[config.mk]
export PLATFORM = asap7
export DESIGN_NAME = rr_bus_arbiter
export DESIGN_NICKNAME = d
export VERILOG_FILES = /design/src/rtl/arb_pkg.sv /design/src/rtl/arb_rr_pick.sv /design/src/rtl/rr_bus_arbiter.sv
export SDC_FILE = /design/constraint.sdc
export NUM_CORES = 1
export LEC_CHECK = 0
export ABC_AREA = 1
export BUFFER_PORTS_ARGS = -buffer_cell BUFx2_ASAP7_75t_R
export CORE_UTILIZATION = 65
export CORNER = BC
export DETAILED_ROUTE_END_ITERATION = 7
export PLACE_DENSITY_LB_ADDON = 0.12
export REMOVE_ABC_BUFFERS = 1
export SLEW_MARGIN = 10
export SYNTH_ARGS = -nofsm -noshare
export SYNTH_HDL_FRONTEND = slang
export SYNTH_HIERARCHICAL = 1
export SYNTH_MINIMUM_KEEP_SIZE = 0
export SYNTH_SLANG_ARGS = --single-unit
[constraint.sdc]
# times in ps, capacitances in fF
create_clock -name clk -period 535 [get_ports clk]
set_input_delay 53.5 -clock clk [delete_from_list [all_inputs] [get_ports clk]]
set_output_delay 53.5 -clock clk [all_outputs]
set_load 5 [all_outputs]
[src/rtl/arb_pkg.sv]
// Shared arbiter definitions: mode codes, FSM state encoding and
// a one-hot to binary helper reused by the arbiter family.
package arb_pkg;

    localparam int MODE_FIXED = 0;
    localparam int MODE_RR    = 1;

    typedef enum logic {
        ST_IDLE  = 1'b0,
        ST_OWNED = 1'b1
    } arb_state_t;

    // Supports up to 32 requesters; returns 0 for an all-zero vector.
    function automatic int onehot2bin(input logic [31:0] oh);
        int idx;
        idx = 0;
        for (int i = 0; i < 32; i++) begin
            if (oh[i]) idx = i;
        end
        return idx;
    endfunction

endpackage

[src/rtl/arb_rr_pick.sv]
// Combinational winner select: first set request scanning circularly
// from ptr (round robin) or from index 0 (fixed priority).
module arb_rr_pick
    import arb_pkg::*;
#(
    parameter int N    = 3,
    parameter int ID_W = 2
) (
    input  logic [N-1:0]    req,
    input  logic [ID_W-1:0] ptr,
    input  logic            mode,
    output logic [N-1:0]    win,
    output logic [ID_W-1:0] win_id,
    output logic            any
);

    int start;
    int idx;

    always_comb begin
        win   = '0;
        idx   = 0;
        start = mode ? int'(ptr) : 0;
        for (int i = 0; i < N; i++) begin
            idx = (start + i) % N;
            if (req[idx] && (win == '0)) win[idx] = 1'b1;
        end
    end

    assign any    = |req;
    assign win_id = ID_W'(onehot2bin(32'(win)));

endmodule

[src/rtl/rr_bus_arbiter.sv]
// N-master bus arbiter: fixed-priority or round-robin selection with
// an optional burst limit that preempts a long-running owner.
module rr_bus_arbiter
    import arb_pkg::*;
#(
    parameter int N_MASTERS = 3,
    parameter int MODE      = 1,
    parameter int MAX_BURST = 4,
    parameter int ID_W      = (N_MASTERS > 1) ? $clog2(N_MASTERS) : 1
) (
    input  logic                 clk,
    input  logic                 reset,
    input  logic [N_MASTERS-1:0] req,
    output logic [N_MASTERS-1:0] grant,
    output logic                 grant_valid,
    output logic [ID_W-1:0]      grant_id
);

    localparam int CNT_W =
        (MAX_BURST > 0) ? $clog2(MAX_BURST + 1) : 1;
    localparam logic [CNT_W-1:0] CNT_MAX =
        (MAX_BURST > 0) ? CNT_W'(MAX_BURST - 1) : '0;
    localparam logic [ID_W-1:0] ID_LAST = ID_W'(N_MASTERS - 1);
    localparam bit RR = (MODE == MODE_RR);
    localparam bit CAN_PREEMPT = RR && (MAX_BURST != 0);

    arb_state_t           state;
    logic [ID_W-1:0]      ptr;
    logic [CNT_W-1:0]     burst_cnt;

    logic [N_MASTERS-1:0] masked_req;
    logic [N_MASTERS-1:0] all_win;
    logic [N_MASTERS-1:0] mask_win;
    logic [ID_W-1:0]      all_id;
    logic [ID_W-1:0]      mask_id;
    logic                 all_any;
    logic                 mask_any;
    logic                 own_req;
    logic                 preempt;

    logic                 take;
    logic [N_MASTERS-1:0] take_win;
    logic [ID_W-1:0]      take_id;

    assign masked_req = req & ~grant;
    assign own_req    = |(req & grant);
    assign preempt    = CAN_PREEMPT && (burst_cnt == CNT_MAX)
                        && mask_any;

    arb_rr_pick #(.N(N_MASTERS), .ID_W(ID_W)) u_pick_all (
        .req    (req),
        .ptr    (ptr),
        .mode   (RR),
        .win    (all_win),
        .win_id (all_id),
        .any    (all_any)
    );

    arb_rr_pick #(.N(N_MASTERS), .ID_W(ID_W)) u_pick_mask (
        .req    (masked_req),
        .ptr    (ptr),
        .mode   (RR),
        .win    (mask_win),
        .win_id (mask_id),
        .any    (mask_any)
    );

    function automatic logic [ID_W-1:0] ptr_after(
        input logic [ID_W-1:0] k
    );
        return (k == ID_LAST) ? '0 : k + 1'b1;
    endfunction

    // Owner change decision; a release with no requester yields an
    // all-zero take_win, which drops the FSM back to idle.
    always_comb begin
        take     = 1'b0;
        take_win = all_win;
        take_id  = all_id;
        if (state == ST_IDLE) begin
            take = all_any;
        end else if (!own_req) begin
            take = 1'b1;
        end else if (preempt) begin
            take     = 1'b1;
            take_win = mask_win;
            take_id  = mask_id;
        end
    end

    always_ff @(posedge clk or posedge reset) begin
        if (reset) begin
            state       <= ST_IDLE;
            ptr         <= '0;
            burst_cnt   <= '0;
            grant       <= '0;
            grant_valid <= 1'b0;
            grant_id    <= '0;
        end else if (take) begin
            grant       <= take_win;
            grant_valid <= |take_win;
            grant_id    <= take_id;
            burst_cnt   <= '0;
            state       <= (|take_win) ? ST_OWNED : ST_IDLE;
            if (RR && (|take_win)) ptr <= ptr_after(take_id);
        end else if (state == ST_OWNED && burst_cnt != CNT_MAX) begin
            burst_cnt <= burst_cnt + 1'b1;
        end
    end

endmodule
After elaboration in Yosys (flattened, before gate mapping)

Index checks and enable logic that the tools add are counted.

Add/subtract/negate cells: 4
$mul: 0
Divide/modulo/power cells: 3
$lt $le $gt $ge: 6
Equal/unequal tests: 3
Shift-type cells: 0
Multiplexer cells: 47
Bitwise gates (word level): 7
Reductions and logical operators: 19

Operator list:

| kind                                                               | count |
|---|---|
| greater-or-equal comparator 32 x 1 -> 1 bit, second input constant | 3 |
| less-than comparator 32 x 4 -> 1 bit, second input constant        | 3 |
| modulo 32 x 3 -> 32 bit, second input constant                     | 2 |
| 2-to-1 mux 3 bit                                                   | 11 |
| modulo 3 x 3 -> 32 bit, second input constant                      | 1 |
| 2-to-1 mux 1 bit                                                   | 21 |
| binary-select mux 1 bit (select 2 bit)                             | 6 |
| zero test 3 bit                                                    | 4 |
| 2-to-1 mux 2 bit                                                   | 6 |
| OR 3 bit                                                           | 4 |
| OR reduction 3 bit                                                 | 4 |
| logical AND 1 bit                                                  | 9 |
| bitwise AND 3 bit                                                  | 2 |
| demux 1 bit (select 2 bit)                                         | 3 |
| adder 2 x 1 -> 3 bit, second input constant                        | 1 |
| adder 2 x 2 -> 3 bit, second input constant                        | 1 |
| adder 3 x 1 -> 3 bit, second input constant                        | 1 |
| equality test 3 x 2 -> 1 bit, second input constant                | 1 |
| inequality test 3 x 2 -> 1 bit, second input constant              | 1 |
| NOT 3 bit                                                          | 1 |
| adder 2 x 1 -> 2 bit, second input constant                        | 1 |
| equality test 2 bit, second input constant                         | 1 |
| AND reduction 2 bit                                                | 1 |
| nonzero test 2 bit                                                 | 1 |

Register bits after elaboration: 12
Bits in latches: 0
Memory bits (writable): 0
Memory bits (read-only): 0
Word-level logic and storage cells: 95
Memories: 0

Longest topological paths before layout

Gate-level depths: netlist (run 1).

Depth after elaboration: 19
Mapped depth: 16
Depth with buffers taken out: 15

By module

The synthesis (run 1) kept the hierarchy.

By module, submodules not included:

| module         | times used | cells an instance | area each (µm²) | sequential area each (µm²) |
|---|---|---|---|---|
| rr_bus_arbiter | 1          | 105               | 13.822          | 4.170 |
| arb_rr_pick    | 2          | 57                | 5.876           | 0.000 |

Worst setup path before layout (run 1)

No wires, ideal clock.

Path kind: register to register
Start: reg ptr[0]
End: reg ptr[0]
Library setup time: 14.9 ps
Arrival: 236.4 ps
Data required time: 520.1 ps
Path slack: 283.7 ps
Cell stages (with the launch flop): 16
Clock period less this slack: 251.3 ps
Path through: DFFASRHQNx1 -> INVx1 -> BUFx6f -> NAND2x2 -> NOR2x2 -> NOR2x2 -> INVx2 -> AOI21x1 -> NOR2x1 -> AO21x1 -> BUFx2 -> NAND2x1 -> OAI21x1 -> NOR2x1 -> OAI21x1 -> NAND2x2

Cells in the longest elaborated chain, start to end: 19
Elaborated cells between the ends (all ways): 71
Classes of those cells: add/sub: 3; div: 3; order compare: 6; eq/ne: 1; mux: 41; bitwise: 4; reduce/logical: 13

Ends and longest elaborated chain:

| what                                                                             | line                  | RTL |
|---|---|---|
| from (decl)                                                                      | rr_bus_arbiter.sv:28  | `logic [ID_W-1:0] ptr;` |
| from (signal assigned)                                                           | rr_bus_arbiter.sv:105 | `if (RR && (\|take_win)) ptr <= ptr_after(take_id);` |
| parallel branches: the longest is 11 deep, another holds modulo 32 x 3 -> 32 bit | -                     |  |
| 2-to-1 mux 3 bit (*)                                                             | arb_rr_pick.sv:26     | `if (req[idx] && (win == '0)) win[idx] = 1'b1;` |
| named net all_win[1]                                                             | rr_bus_arbiter.sv:32  | `logic [N_MASTERS-1:0] all_win;` |
| 2-to-1 mux 1 bit (*)                                                             | arb_pkg.sv:18         | `if (oh[i]) idx = i;` |
| 2-to-1 mux 2 bit (*)                                                             | arb_pkg.sv:18         |  |
| named net all_id[0]                                                              | rr_bus_arbiter.sv:34  | `logic [ID_W-1:0] all_id;` |
| 2-to-1 mux 2 bit                                                                 | rr_bus_arbiter.sv:84  | `end else if (preempt) begin` |
| 2-to-1 mux 2 bit                                                                 | rr_bus_arbiter.sv:82  | `end else if (!own_req) begin` |
| 2-to-1 mux 2 bit (*)                                                             | rr_bus_arbiter.sv:80  | `if (state == ST_IDLE) begin` |
| adder 2 x 1 -> 2 bit / equality test 2 bit (equally long branches)               | rr_bus_arbiter.sv:71  | `return (k == ID_LAST) ? '0 : k + 1'b1;` |
| 2-to-1 mux 2 bit (*)                                                             | rr_bus_arbiter.sv:71  |  |

Mark *: on every way through the listed nets, which the timed path passes. The select of a mux whose other input is x is not followed.
A chain may end at the register's enable or synchronous reset.

Final worst setup path (run 1)

Start: reg ptr[1]
End: reg ptr[1]

Cells in the longest elaborated chain, start to end: 19
Elaborated cells between the ends (all ways): 71
Classes of those cells: add/sub: 3; div: 3; order compare: 6; eq/ne: 1; mux: 41; bitwise: 4; reduce/logical: 13

Ends and longest elaborated chain:

| what                                                                             | line                 | RTL |
|---|---|---|
| parallel branches: the longest is 11 deep, another holds modulo 32 x 3 -> 32 bit | -                    |  |
| 2-to-1 mux 3 bit (*)                                                             | arb_rr_pick.sv:26    |  |
| named net mask_win[1]                                                            | rr_bus_arbiter.sv:33 | `logic [N_MASTERS-1:0] mask_win;` |
| 2-to-1 mux 1 bit                                                                 | arb_pkg.sv:18        |  |
| 2-to-1 mux 2 bit                                                                 | arb_pkg.sv:18        |  |
| 2-to-1 mux 2 bit                                                                 | rr_bus_arbiter.sv:84 |  |
| 2-to-1 mux 2 bit                                                                 | rr_bus_arbiter.sv:82 |  |
| 2-to-1 mux 2 bit                                                                 | rr_bus_arbiter.sv:80 |  |
| adder 2 x 1 -> 2 bit / equality test 2 bit (equally long branches)               | rr_bus_arbiter.sv:71 |  |
| 2-to-1 mux 2 bit                                                                 | rr_bus_arbiter.sv:71 |  |

Marks and branches as above.

==> results of run 1 <==
[layout by cell type (no fill, tap or decap), types with 6 or more instances in the layout]
master       instances
AO21x1               8
AOI21x1             12
BUFx2               13
DFFASRHQNx1         11
INVx1               34
NAND2x1             30
NAND2x2             13
NAND3x1             16
NOR2x1              24
NOR2x2               6
NOR3x1               6
OAI21x1             21
TIEHIx1             13
[sequential cells by signal, indices dropped and copies added, names as in the netlist]
signal / cells
burst_cnt: 3
grant: 3
grant_id: 2
ptr: 2
grant_valid: 1
[metal layers]
metal | vias to the layer above | routed length (um)
M3 | 69 | 211
M2 | 927 | 152
M4 | 8 | 24
M7 | - | 0
M5 | 0 | 6
M6 | 0 | 0
M1 | 703 | -
[how the worst min path moves through the flow]
stage / startpoint / endpoint
after floorplan: grant_id[0] / grant_id[0]
after global placement: grant_id[1] / grant_id[1]
after detailed placement: grant_id[0] / grant_id[0]
after CTS: reset / grant_valid
after global routing: reset / grant_valid
final: reset / grant_valid
[where the power goes]
part           total, uW  internal (uW)  switching, uW
Sequential          61.4           46.1           15.3
Clock               31.2           20.0           11.1
Combinational        285           91.4            194
[final cells by class]
| type | instances | area (sq um) |
|---|---|---|
| clock buffers | 4 | 0.452 |
| flip-flops and latches | 11 | 4.17 |
| repair buffers | 10 | 0.729 |
| well taps | 44 | 1.28 |
| multi-input cells | 154 | 17.9 |
| tie cells | 13 | 0.569 |
| inverters | 41 | 2.03 |
| fillers | 214 | 9.78 |
[logic make-up after synthesis]
| logic type | count (synthesis) | synth area share, % |
|---|---|---|
| buf+inv | 53 | 13.6 |
| simple gates | 107 | 48.3 |
| compound gates | 47 | 21.6 |
| flops | 11 | 16.3 |
| other cells | 1 | 0.171 |
[critical path, stage by stage, from the launching register on]
cell and delay [ps]:
DFFASRHQNx1 41, INVx1 59, NAND2x1 38, NOR2x1 25, AOI21x1 23, AOI21x1 12, NOR2x1 12, AO21x1 26
INVx1 12, NAND3x1 14, NAND2x1 10, AOI21x1 16, OAI21x1 14, NAND2x2 10
[through the flow]
step | hold slack, ps | total power [uW] | cell area, sq um
finish | 35.7 | 378 | 27.1
global route | 36.7 | 392 | 27.1
floorplan | 51.6 | 316 | 24.6
CTS | 36.0 | 379 | 27.1
detailed placement | 53.3 | 347 | 26.7
global placement | 53.3 | 344 | 26.7
==> results.md, run 1 <==
Run status:
- The run finished with clean final reports.

Yosys:
- In the synthesized netlist the async set-or-reset flop fraction comes to 100%.
- The cell count after synthesis is 219.
- After synthesis, the cell types taking the most area are DFFASRHQNx1 16%, NAND2x1 10%, NAND3x1 10%.
- The synthesized netlist occupies a cell area of 25.6 sq um.
- The share of the synthesized area in the top cell type is 16.3%.
- The number of different library cells used by synthesis comes to 28.
- The synthesized design contains 11 register bits.
- By instance count, the leading cell after synthesis is INVx1.
- The share of the yosys chip area belonging to registers is 16.3%.
- The dominant cell type by area after synthesis is DFFASRHQNx1.
- Sorting the synthesized cells by how often they occur yields 34 x INVx1, 30 x NAND2x1, 24 x NOR2x1, 21 x OAI21x1, 16 x NAND3x1.
- In this run the mean area of a mapped cell was 0.117 sq um.
- For this run, the leading register cell type out of synthesis is DFFASRHQNx1.
- The Yosys step of the flow raised 34 warnings.

Global routing:
- Global routing consumed, over all layers together, 7.78% of the routing resources.
- The via count of the first global-routing pass was 1594.
- The M3 usage is 16.5%.
- The M4 track demand over resource in global routing is 0.860%.
- Summed over all layers, the global routing overflow is 0.
- The first global-routing pass estimated 696 um of wire.
- Global routing used 17.9% of the available M2 tracks.
- The layer flagged by global routing as most heavily used is M2.
- The largest net degree at the start of global routing is 18.

Critical path:
- The startpoint of the most critical setup path is ptr[1].
- The startpoint class of the critical path is a flop.
- The element type at the critical path end is a flop.
- The endpoint identified for the worst register-to-register timing path is ptr[1].
- The reg2reg setup slack is 205 ps.
- Measured in cells, the most critical reg-to-reg path has a length of 13.
- For the worst setup path, the data required time is 554 ps.
- The largest fanout on the critical path is 17.
- The classification of the worst setup path is reg -> reg.
- The critical path endpoint is ptr[1].
- The source of the worst register-to-register timing path is ptr[1].
- Data on the critical path arrives at its endpoint at 349 ps.

STA:
- For this run, the top clock speed supported by timing is 3.03 GHz.
- After routing, the total negative slack on setup checks comes to 0 ps.
- Setup repair after global routing left no endpoint under its margin.
- Setup violations remaining at the end of the flow were counted as 0.
- The total count of max-transition violations in the final report is 0.
- The count of final hold-check violations is 0.
- The actual transition at the worst max-transition pin is 155 ps.
- The clock skew after layout is 2.45 ps.
- The worst path needs 330 ps of the cycle, external delays included.
- The worst path uses 61.7% of the clock period.
- After layout, the worst setup slack is 205 ps.
- The worst-case headroom to the max-slew limit is 51.6%.

CTS:
- TritonCTS built the clock tree.
- The deepest level of the CTS H-tree is 1.
- The post-cts hold buffer count is 0.
- The worst-case clock buffer depth is 2.
- The clock-pin slew on the worst setup and hold paths is 17 ps.
- The root buffer cell is BUFx2.
- The number of gates resized after CTS is 0.
- The post-CTS setup repair buffer count is 0.
- For this design, the sink count on the clock tree is 11.
- At the later pin of the worst-skew pair, clock insertion delay measures 31 ps.
- The clock buffer count from CTS is 3.

Detailed routing:
- Dividing the detail-routed via count by the number of cells gives 6.16.
- The count of nets left with antenna violations once routing finished came out at 0.
- The first detailed-routing pass ran for 4 iterations.
- For this block, the via count after detailed routing is 1707.
- Dividing the detail-routed wire length by the instance count gives 1.43 um.
- The count of unresolved DRC violations after routing is 0.
- The starting DRC count in detailed routing is 18.
- The final layout contains routed wiring with a total length of 395 um.

Power:
- For this design the static power due to leakage is 0.0146 uW.
- For this design the ratio of total power to cell area is 13900 nW/um^2.
- The peak supply drop is 3380 uV.

Job:
- Max-cap violations in this run came to 0.

Placed design:
- The estimated wirelength of the detail-placed design is 337 um.
- The placed instance count is 273.
- The final weighted congestion of routability-driven global placement is 0.507.
- The worst slack after detailed placement is 210 ps.
- During placement, the flow inserted port buffers numbering 10.

Floorplan:
- The effective utilization at floorplan is 69.3%.
- The core area is 36.9 sq um.
- The die covers 68.4 sq um.
- 11 I/O pins were placed.
- The number of placement rows is 22.
- The die span in x is 8.27 um.
- The die is 8.27 um tall.

Worst hold path:
- The class of the tightest hold or removal check is in -> async.

Final layout:
- The final antenna diode count is 0.
- The number of standard cells in the final layout excluding fillers is 277.
- The net count reported at finish is 239.
- The core utilization of the finished layout is 73.5%.
- Compared with the post-synthesis result, the final layout area differs by 5.99%.
- The post-route netlist has 21.5% of its cells at a drive strength greater than 1.
No activity file was read; power rests on OpenSTA's default activity.
==> run 2: changes to the inputs <==
--- a/config.mk
+++ b/config.mk
@@ -5,9 +5,9 @@
 export SDC_FILE = /design/constraint.sdc
 export NUM_CORES = 1
 export LEC_CHECK = 0
-export ABC_AREA = 1
+export ABC_AREA = 0
 export BUFFER_PORTS_ARGS = -buffer_cell BUFx2_ASAP7_75t_R
-export CORE_UTILIZATION = 65
+export CORE_UTILIZATION = 58
 export CORNER = BC
 export DETAILED_ROUTE_END_ITERATION = 7
 export PLACE_DENSITY_LB_ADDON = 0.12
==> constraint.sdc (replaced) <==
# times in ps, capacitances in fF
create_clock -name clk -period 310 [get_ports clk]
set_input_delay 31 -clock clk [delete_from_list [all_inputs] [get_ports clk]]
set_output_delay 31 -clock clk [all_outputs]
set_load 5 [all_outputs]
==> run 2 against run 1 <==
Compared with the run above:
- critical endpoint unchanged
- wire length fell by 42%
- area after synthesis fell by 47%
- final cell count fell by 38%
- power fell by 2.2%
- die area fell by 31%
- sequential cell count did not move
- sequential power rose by 61%
- worst setup slack got worse by 130 ps
- global-route usage fell by 1.5 points
- largest cell class unchanged
==> results.md, run 2 <==
Run status:
- The flow ran to the end, and the final reports show no timing, DRC or antenna violations.

Yosys:
- The share of the synthesized area in the top cell type is 30.5%.
- In this run the cell area of the synthesized design comes to 13.7 sq um.
- The flip-flop and latch count after synthesis is 11.
- Dividing the synthesized area by the synthesized cell count gives 0.121 sq um.
- Counting flops with an async set or reset pin after synthesis yields a share of 100%.
- The predominant post-synthesis flop cell is DFFASRHQNx1.
- The number of distinct library cell variants in the gate-level netlist after synthesis is 27.
- Synthesis produced a netlist whose cell count is 113.
- The share of the yosys chip area belonging to registers is 30.5%.
- By count the netlist is led by 15 x INVx1, 11 x AO21x1, 11 x DFFASRHQNx1, 8 x AND3x1, 8 x OA21x2.
- The dominant cell type by area after synthesis is DFFASRHQNx1.
- Yosys attributes the largest share of cell area to DFFASRHQNx1 31%, AO21x1 7.0%, OA21x2 6.0%.
- The count of yosys warnings during synthesis is 34.
- The dominant cell by count in the synthesized netlist is INVx1.

Global routing:
- The first global-routing pass estimated 389 um of wire.
- The largest net degree at the start of global routing is 14.
- The via count of the first global-routing pass is 937.
- The global-route total usage across every layer is 6.27%.
- After global routing the overflow that remains totals 0.

Critical path:
- Data arrives at the worst endpoint at 254 ps.
- The cell that appears most often on the critical path is INVx1.
- The startpoint class of the critical path is a flop.
- Of all nets on the critical path, the largest fanout is 7.
- In this design, the stage delay of the slowest critical-path cell is 39 ps.
- The count of buffering cells on the critical path with inverters included is 3.
- The data required time at the worst endpoint is 327 ps.
- The slowest stage cell on the critical path is DFFASRHQNx1.
- In this design, the largest share of critical-path delay is due to simple AND/OR/NAND/NOR gates.
- STA classifies the critical path endpoint as a flop.
- The signal on the critical path passes through INVx1 -> INVx3 -> OR4x1 -> OA211x2 -> OR3x1 -> INVx1 -> AND3x1 -> AO211x2 -> AO32x1.
- The classification of the worst setup path is reg -> reg.

Floorplan:
- The core region is 22.1 sq um.
- The effective utilization at floorplan is 61.9%.
- In this run the core area contains 17 standard-cell rows.
- The die is 6.85 um tall.
- The die span in x is 6.85 um.
- The die covers 47.0 sq um.
- 11 I/O pins were placed.

Power:
- In this run, the combinational gates consume 63.9% of the power.
- The design draws 369 uW.
- Cell internal power was estimated by the tool at 196 uW.
- Of the total power, the share spent switching nets is 46.9%.
- Dividing total power by cell area gives a power density of 23400 nW/um^2.
- The part of the total power dissipated in the clock network is 9.4%.
- The peak supply drop is 6320 uV.
- The cell leakage power is 0.00742 uW.
- The power share of the sequential group is 26.7%.
- The net switching power is 173 uW.

CTS:
- The worst-case clock buffer depth is 2.
- The clock-pin slew on the worst setup and hold paths is 15 ps.
- The number of setup buffers added after CTS is 0.
- Hold repair after CTS inserted 0 buffers.
- The clock reaches the later pin of the worst-skew pair after 30 ps.
- The CTS tree is built.
- The root buffer cell is BUFx2.
- The number of gates resized after CTS is 0.
- TritonCTS created 3 clock buffers.
- In this run the number of H-tree levels came out at 1.
- The clock sink total is 11.

Final layout:
- The largest registers in the layout are burst_cnt (3), grant (3).
- Leaving out fill and tap cells, the most frequent cell in the layout is TIEHIx1.
- At the end of the flow, the number of nets in the layout was 144.
- Leaving out fill and tap cells, the most frequent cells in the layout are 19 x TIEHIx1, 15 x INVx1, 14 x BUFx2, 11 x AO21x1, 11 x DFFASRHQNx1.
- The layout filler cell count is 129.
- The number of antenna diodes in the final layout is 0.
- The post-route netlist has 34.8% of its cells at a drive strength greater than 1.
- From synthesis to final layout, the design area changed by 15.6%.

Detailed routing:
- The routed length on M4 is 18 um.
- The detailed router finished its first iteration with 19 violations.
- The routed design uses 122 um of M3 wire.
- The final antenna-violating net count is 0.
- Summed over all layers, the routed wires come to 231 um.
- Dividing the detail-routed wire length by the instance count gives 1.34 um.
- The first detailed-routing pass ran for 2 iterations.
- After detailed routing, the wire length on M2 is 85 um.
- Across all layers, the routed design uses 1047 vias.
- After detailed routing, the number of remaining DRC violations is 0.
- In the routed layout, each cell is associated on average with a via count of 6.09.

STA:
- The actual transition at the worst max-transition pin is 69.0 ps.
- The worst-case headroom to the max-slew limit is 78.5%.
- The achievable frequency is 4.22 GHz.
- The minimum clock period after layout is 237 ps.
- The period utilization is 76.5%.
- The final total negative setup slack is 0 ps.
- The total count of max-transition violations in the final report is 0.
- The clock skew after layout is 2.06 ps.
- Setup repair after global routing left no endpoint under its margin.
- The number of setup violations in the final report is 0.
- The count of final hold-check violations was 0.

Worst hold path:
- In this run the worst hold path is classified as in -> async.

Placed design:
- The HPWL after detailed placement is 187 um.
- The final weighted congestion of routability-driven global placement is 0.511.
- The number of input and output port buffers inserted is 10.

Job:
- Max-cap violations in this run came to 0.
## run 2: final timing paths
kind / end / start / slack [ps] / depth (start not counted)
max in group asynchronous: ptr[0] / reset / 284 / 2
max reg2reg: ptr[1] / ptr[0] / 73 / 9
min in group clk: grant_id[1] / grant_id[1] / 39 / 1
max: ptr[1] / ptr[0] / 73 / 9
min: grant_valid / reset / 14 / 2
min reg2reg: grant_id[1] / grant_id[1] / 39 / 1
## run 2: worst reg2reg max path: stages (launching register included)
cell	delay [ps]
DFFASRHQNx1	39
INVx1	29
INVx3	14
OR4x1	26
OA211x2	27
OR3x1	21
INVx1	6
AND3x1	22
AO211x2	21
AO32x1	18
## run 2: per-layer routing
layer / GRT usage, % / share of wire [%]
M2: 12.9 / 37
M3: 13.4 / 53
M4: 2.57 / 7.8
M5: 1.58 / 2.2
M6: 0 / 0
M7: 0 / 0
## run 2: final cells by class
class | instances | area, sq um | share of cell area [%]
clock buffer | 4 | 0.292 | 1.85
inverter | 23 | 1.15 | 7.29
multi-input combinational | 71 | 7.63 | 48.3
sequential | 11 | 4.17 | 26.4
tap | 34 | 0.991 | 6.28
tie | 19 | 0.831 | 5.26
timing repair buffer | 10 | 0.729 | 4.62
## run 2: power by group through the flow
stage	clock (uW)	combinational, uW	sequential [uW]
2_1_floorplan	0	201	97.6
3_5_place_dp	0	235	100
5_1_grt	36.4	245	100
6_report	34.8	236	98.6
3_3_place_gp	0	233	99.5
4_1_cts	34.6	236	98.8
## run 2: metrics by stage
stage / setup WS (ps) / instance area [sq um] / cells / hold WS (ps) / utilization (%)
detailed placement: 75.5 / 15.5 / 168 / 39.8 / 70.3
CTS: 73.9 / 15.8 / 172 / 14.0 / 71.6
global placement: 76.0 / 15.5 / 168 / 39.5 / 70.3
global route: 67.1 / 15.8 / 172 / 14.3 / 71.6
finish: 73.0 / 15.8 / 172 / 13.6 / 71.6
floorplan: 85.2 / 13.8 / 124 / 30.6 / -
## run 2: cells by family (layout without fill, tap and decap cells)
logic type / after synthesis / count (layout) / synth area share, %
flops: 11 / 11 / 30.5
buf+inv: 30 / 37 / 13.3
xor+xnor: 2 / 2 / 2.35
other cells: 1 / 19 / 0.320
simple gates: 35 / 35 / 25.1
compound gates: 34 / 34 / 28.4
==> run 3: changes to the inputs <==
==> constraint.sdc (replaced) <==
# times in ps, capacitances in fF
create_clock -name clk -period 237 [get_ports clk]
set_input_delay 23.7 -clock clk [delete_from_list [all_inputs] [get_ports clk]]
set_output_delay 23.7 -clock clk [all_outputs]
set_load 5 [all_outputs]
==> run 3 against run 2 <==
Compared with the run above:
- clock skew about the same
- largest cell class unchanged
- wire length rose by 0.43%
- clock power is 30% higher
- worst setup slack got worse by 65 ps
- via count down 0.67%
- sequential share of layout area is 0.43 points lower
- combinational power increased by 34%
- register-to-register slack worse by 65 ps
- power is 33% higher
- critical endpoint unchanged
- clock-buffer cell count unchanged
==> results.md, run 3 (synthesis results as in run 2) <==
STA:
- The worst path needs 229 ps of the cycle, external delays included.
- Dividing the final minimum period by the clock period gives 96.6%.
- The total count of max-transition violations in the final report was 0.
- Setup slack closes at 8.16 ps.
- Static timing analysis puts the maximum clock frequency at 4.37 GHz.
- The worst pin sits at a relative slew slack of 79.6%.
- For the pin with the worst max-slew slack, the measured transition is 65.3 ps.
- The count of final hold-check violations came to 0.
- Summed over all failing endpoints, the final setup total negative slack is 0 ps.
- The post-route worst hold slack is 6.09 ps.
- The clock skew after layout is 2.04 ps.
- Setup repair after global routing left no endpoint under its margin.
- The number of setup violations in the final report is 0.

Final layout:
- The area added between synthesis and finish is 17.5%.
- The layout cell share with drive strength beyond 1 is 36.2%.
- The top cell types in the final layout, fill and taps aside, are 19 x TIEHIx1, 15 x INVx1, 14 x BUFx2, 11 x AO21x1, 11 x DFFASRHQNx1.
- The area of the multi-input gates is 7.63 sq um.
- The register cell area after layout is 4.17 sq um.
- Once layout is complete, the utilization of the core stands at 72.8%.
- The net count of the finished layout is 147.
- In the final layout, the registers with the most flip-flops are burst_cnt (3), grant (3).
- The layout filler cell count is 120.
- The repair_antennas step left the layout with diodes totalling 0.
- Leaving out fill and tap cells, the most frequent cell in the layout is TIEHIx1.

CTS:
- CTS saw 11 sinks.
- The post-CTS setup repair buffer count is 0.
- The clock-pin slew on the worst setup and hold paths is 15 ps.
- In this run the number of H-tree levels came out at 1.
- The number of hold buffers added after CTS was 0.
- The worst-case clock buffer depth is 2.
- The root buffer cell is BUFx2.
- TritonCTS built the clock tree.
- Counting the buffers created by CTS gives 3.
- The clock latency at the later pin of the worst-skew pair is 30 ps.
- Once the clock tree was built, the resizer swapped 0 gates to a different size.

Placed design:
- The number of input and output port buffers inserted is 10.
- The worst slack after detailed placement is 10.5 ps.
- The HPWL after detailed placement is 190 um.
- The final weighted congestion of routability-driven global placement is 0.499.

Global routing:
- The global-route total usage across every layer is 6.31%.
- The via count of the first global-routing pass is 937.
- The global-route wire length before repair is 390 um.
- The largest net degree at the start of global routing is 12.
- The remaining global-route overflow is 0.

Detailed routing:
- After detailed routing, the number of vias per cell comes to 5.94.
- The final route contains 1040 vias.
- After detailed routing, the number of remaining DRC violations is 0.
- In this run the remaining antenna-violating nets after routing total 0.
- For this block, the initial DRC count from the detailed router was 23.
- The routed design has 232 um of wire.
- Dividing the detail-routed wire length by the instance count gives 1.33 um.
- Before antenna repair, the detailed router went through 3 iterations.

Floorplan:
- 11 I/O pins were placed.
- The floorplan step defined a die boundary enclosing 47.0 sq um.
- The height of the die is 6.85 um.
- The die span in x is 6.85 um.
- The effective utilization at floorplan is 61.9%.
- The number of placement rows is 17.
- The core region is 22.1 sq um.

Critical path:
- The slowest stage of the critical path belongs to the cell DFFASRHQNx1.
- The count of buffering cells on the critical path with inverters included is 2.
- The startpoint class of the critical path is a flop.
- The largest stage delay on the critical path is 45 ps.
- Data on the critical path arrives at its endpoint at 246 ps.
- The gate family responsible for the most delay along the worst path is simple AND/OR/NAND/NOR gates.
- The signal on the critical path passes through AND2x2 -> INVx2 -> OR4x1 -> OA211x2 -> OR3x1 -> INVx1 -> AND3x1 -> AO211x2 -> AO32x1.
- The classification of the worst setup path is reg -> reg.
- The element type at the critical path end is a flop.
- The largest fanout on the critical path is 3.
- The data required time at the worst endpoint is 254 ps.
- The reg2reg setup slack is 8 ps.

Power:
- Combinational logic is responsible for 64.5% of the overall power.
- Of the total power, the clock network draws 9.2%.
- For this design the static power due to leakage is 0.00762 uW.
- Summed over all nets, the switching power comes to 228 uW.
- The total internal power is 263 uW.
- Overall power consumption after layout is estimated at 490 uW.
- Sequential cells burn 26.3% of the power.
- The worst-case IR drop observed on VDD is 9200 uV.
- The power density relative to cell area is 30500 nW/um^2.
- Of the total power, the share spent switching nets is 46.4%.

Run status:
- The run finished with clean final reports.

Worst hold path:
- The class of the tightest hold or removal check is in -> async.

Job:
- The tool flagged a number of max-cap violations equal to 0.
==> run 3: power groups by stage <==
| stage | clock (uW) | combinational (uW) | sequential (uW) |
|---|---|---|---|
| 6_report | 45.2 | 316 | 129 |
| 5_1_grt | 48.7 | 328 | 131 |
| 4_1_cts | 45.7 | 315 | 129 |
| 3_5_place_dp | 0 | 314 | 131 |
| 3_3_place_gp | 0 | 312 | 131 |
| 2_1_floorplan | 0 | 262 | 128 |
==> run 3: worst register-to-register path, stage by stage (launching register included) <==
cell and delay (ps):
DFFASRHQNx1 45, AND2x2 21, INVx2 8, OR4x1 25, OA211x2 27, OR3x1 21
INVx1 6, AND3x1 22, AO211x2 21, AO32x1 19
==> run 3: metal layers <==
layer | GRT usage, % | up-vias | wire, um
M7 | 0 | - | 0
M6 | 0 | 0 | 0
M5 | 2.01 | 0 | 6
M4 | 2.83 | 10 | 21
M3 | 13.2 | 59 | 122
M2 | 12.7 | 547 | 82
M1 | - | 424 | -
==> run 3: final cells by class <==
class | instances | area share [%]
Clock buffer | 4 | 1.82
Inverter | 23 | 7.18
Multi-Input combinational cell | 71 | 47.5
Sequential cell | 11 | 26.0
Tap cell | 34 | 6.18
Tie cell | 19 | 5.18
Timing Repair Buffer | 13 | 6.18
==> run 3: path summary, 6_finish.rpt <==
check	startpoint	endpoint	depth (start not counted)
setup / recovery	grant[1]	ptr[1]	9
hold / removal	reset	ptr[1]	2
setup reg to reg	grant[1]	ptr[1]	9
hold reg to reg	grant_id[1]	grant_id[1]	1
max in group asynchronous	reset	grant[0]	2
min in group clk	grant_id[1]	grant_id[1]	1
==> run 3: metrics by stage <==
step | area [sq um] | instances
detailed placement | 15.8 | 171
CTS | 16.1 | 175
global route | 16.1 | 175
finish | 16.1 | 175
floorplan | 13.8 | 124
global placement | 15.8 | 171
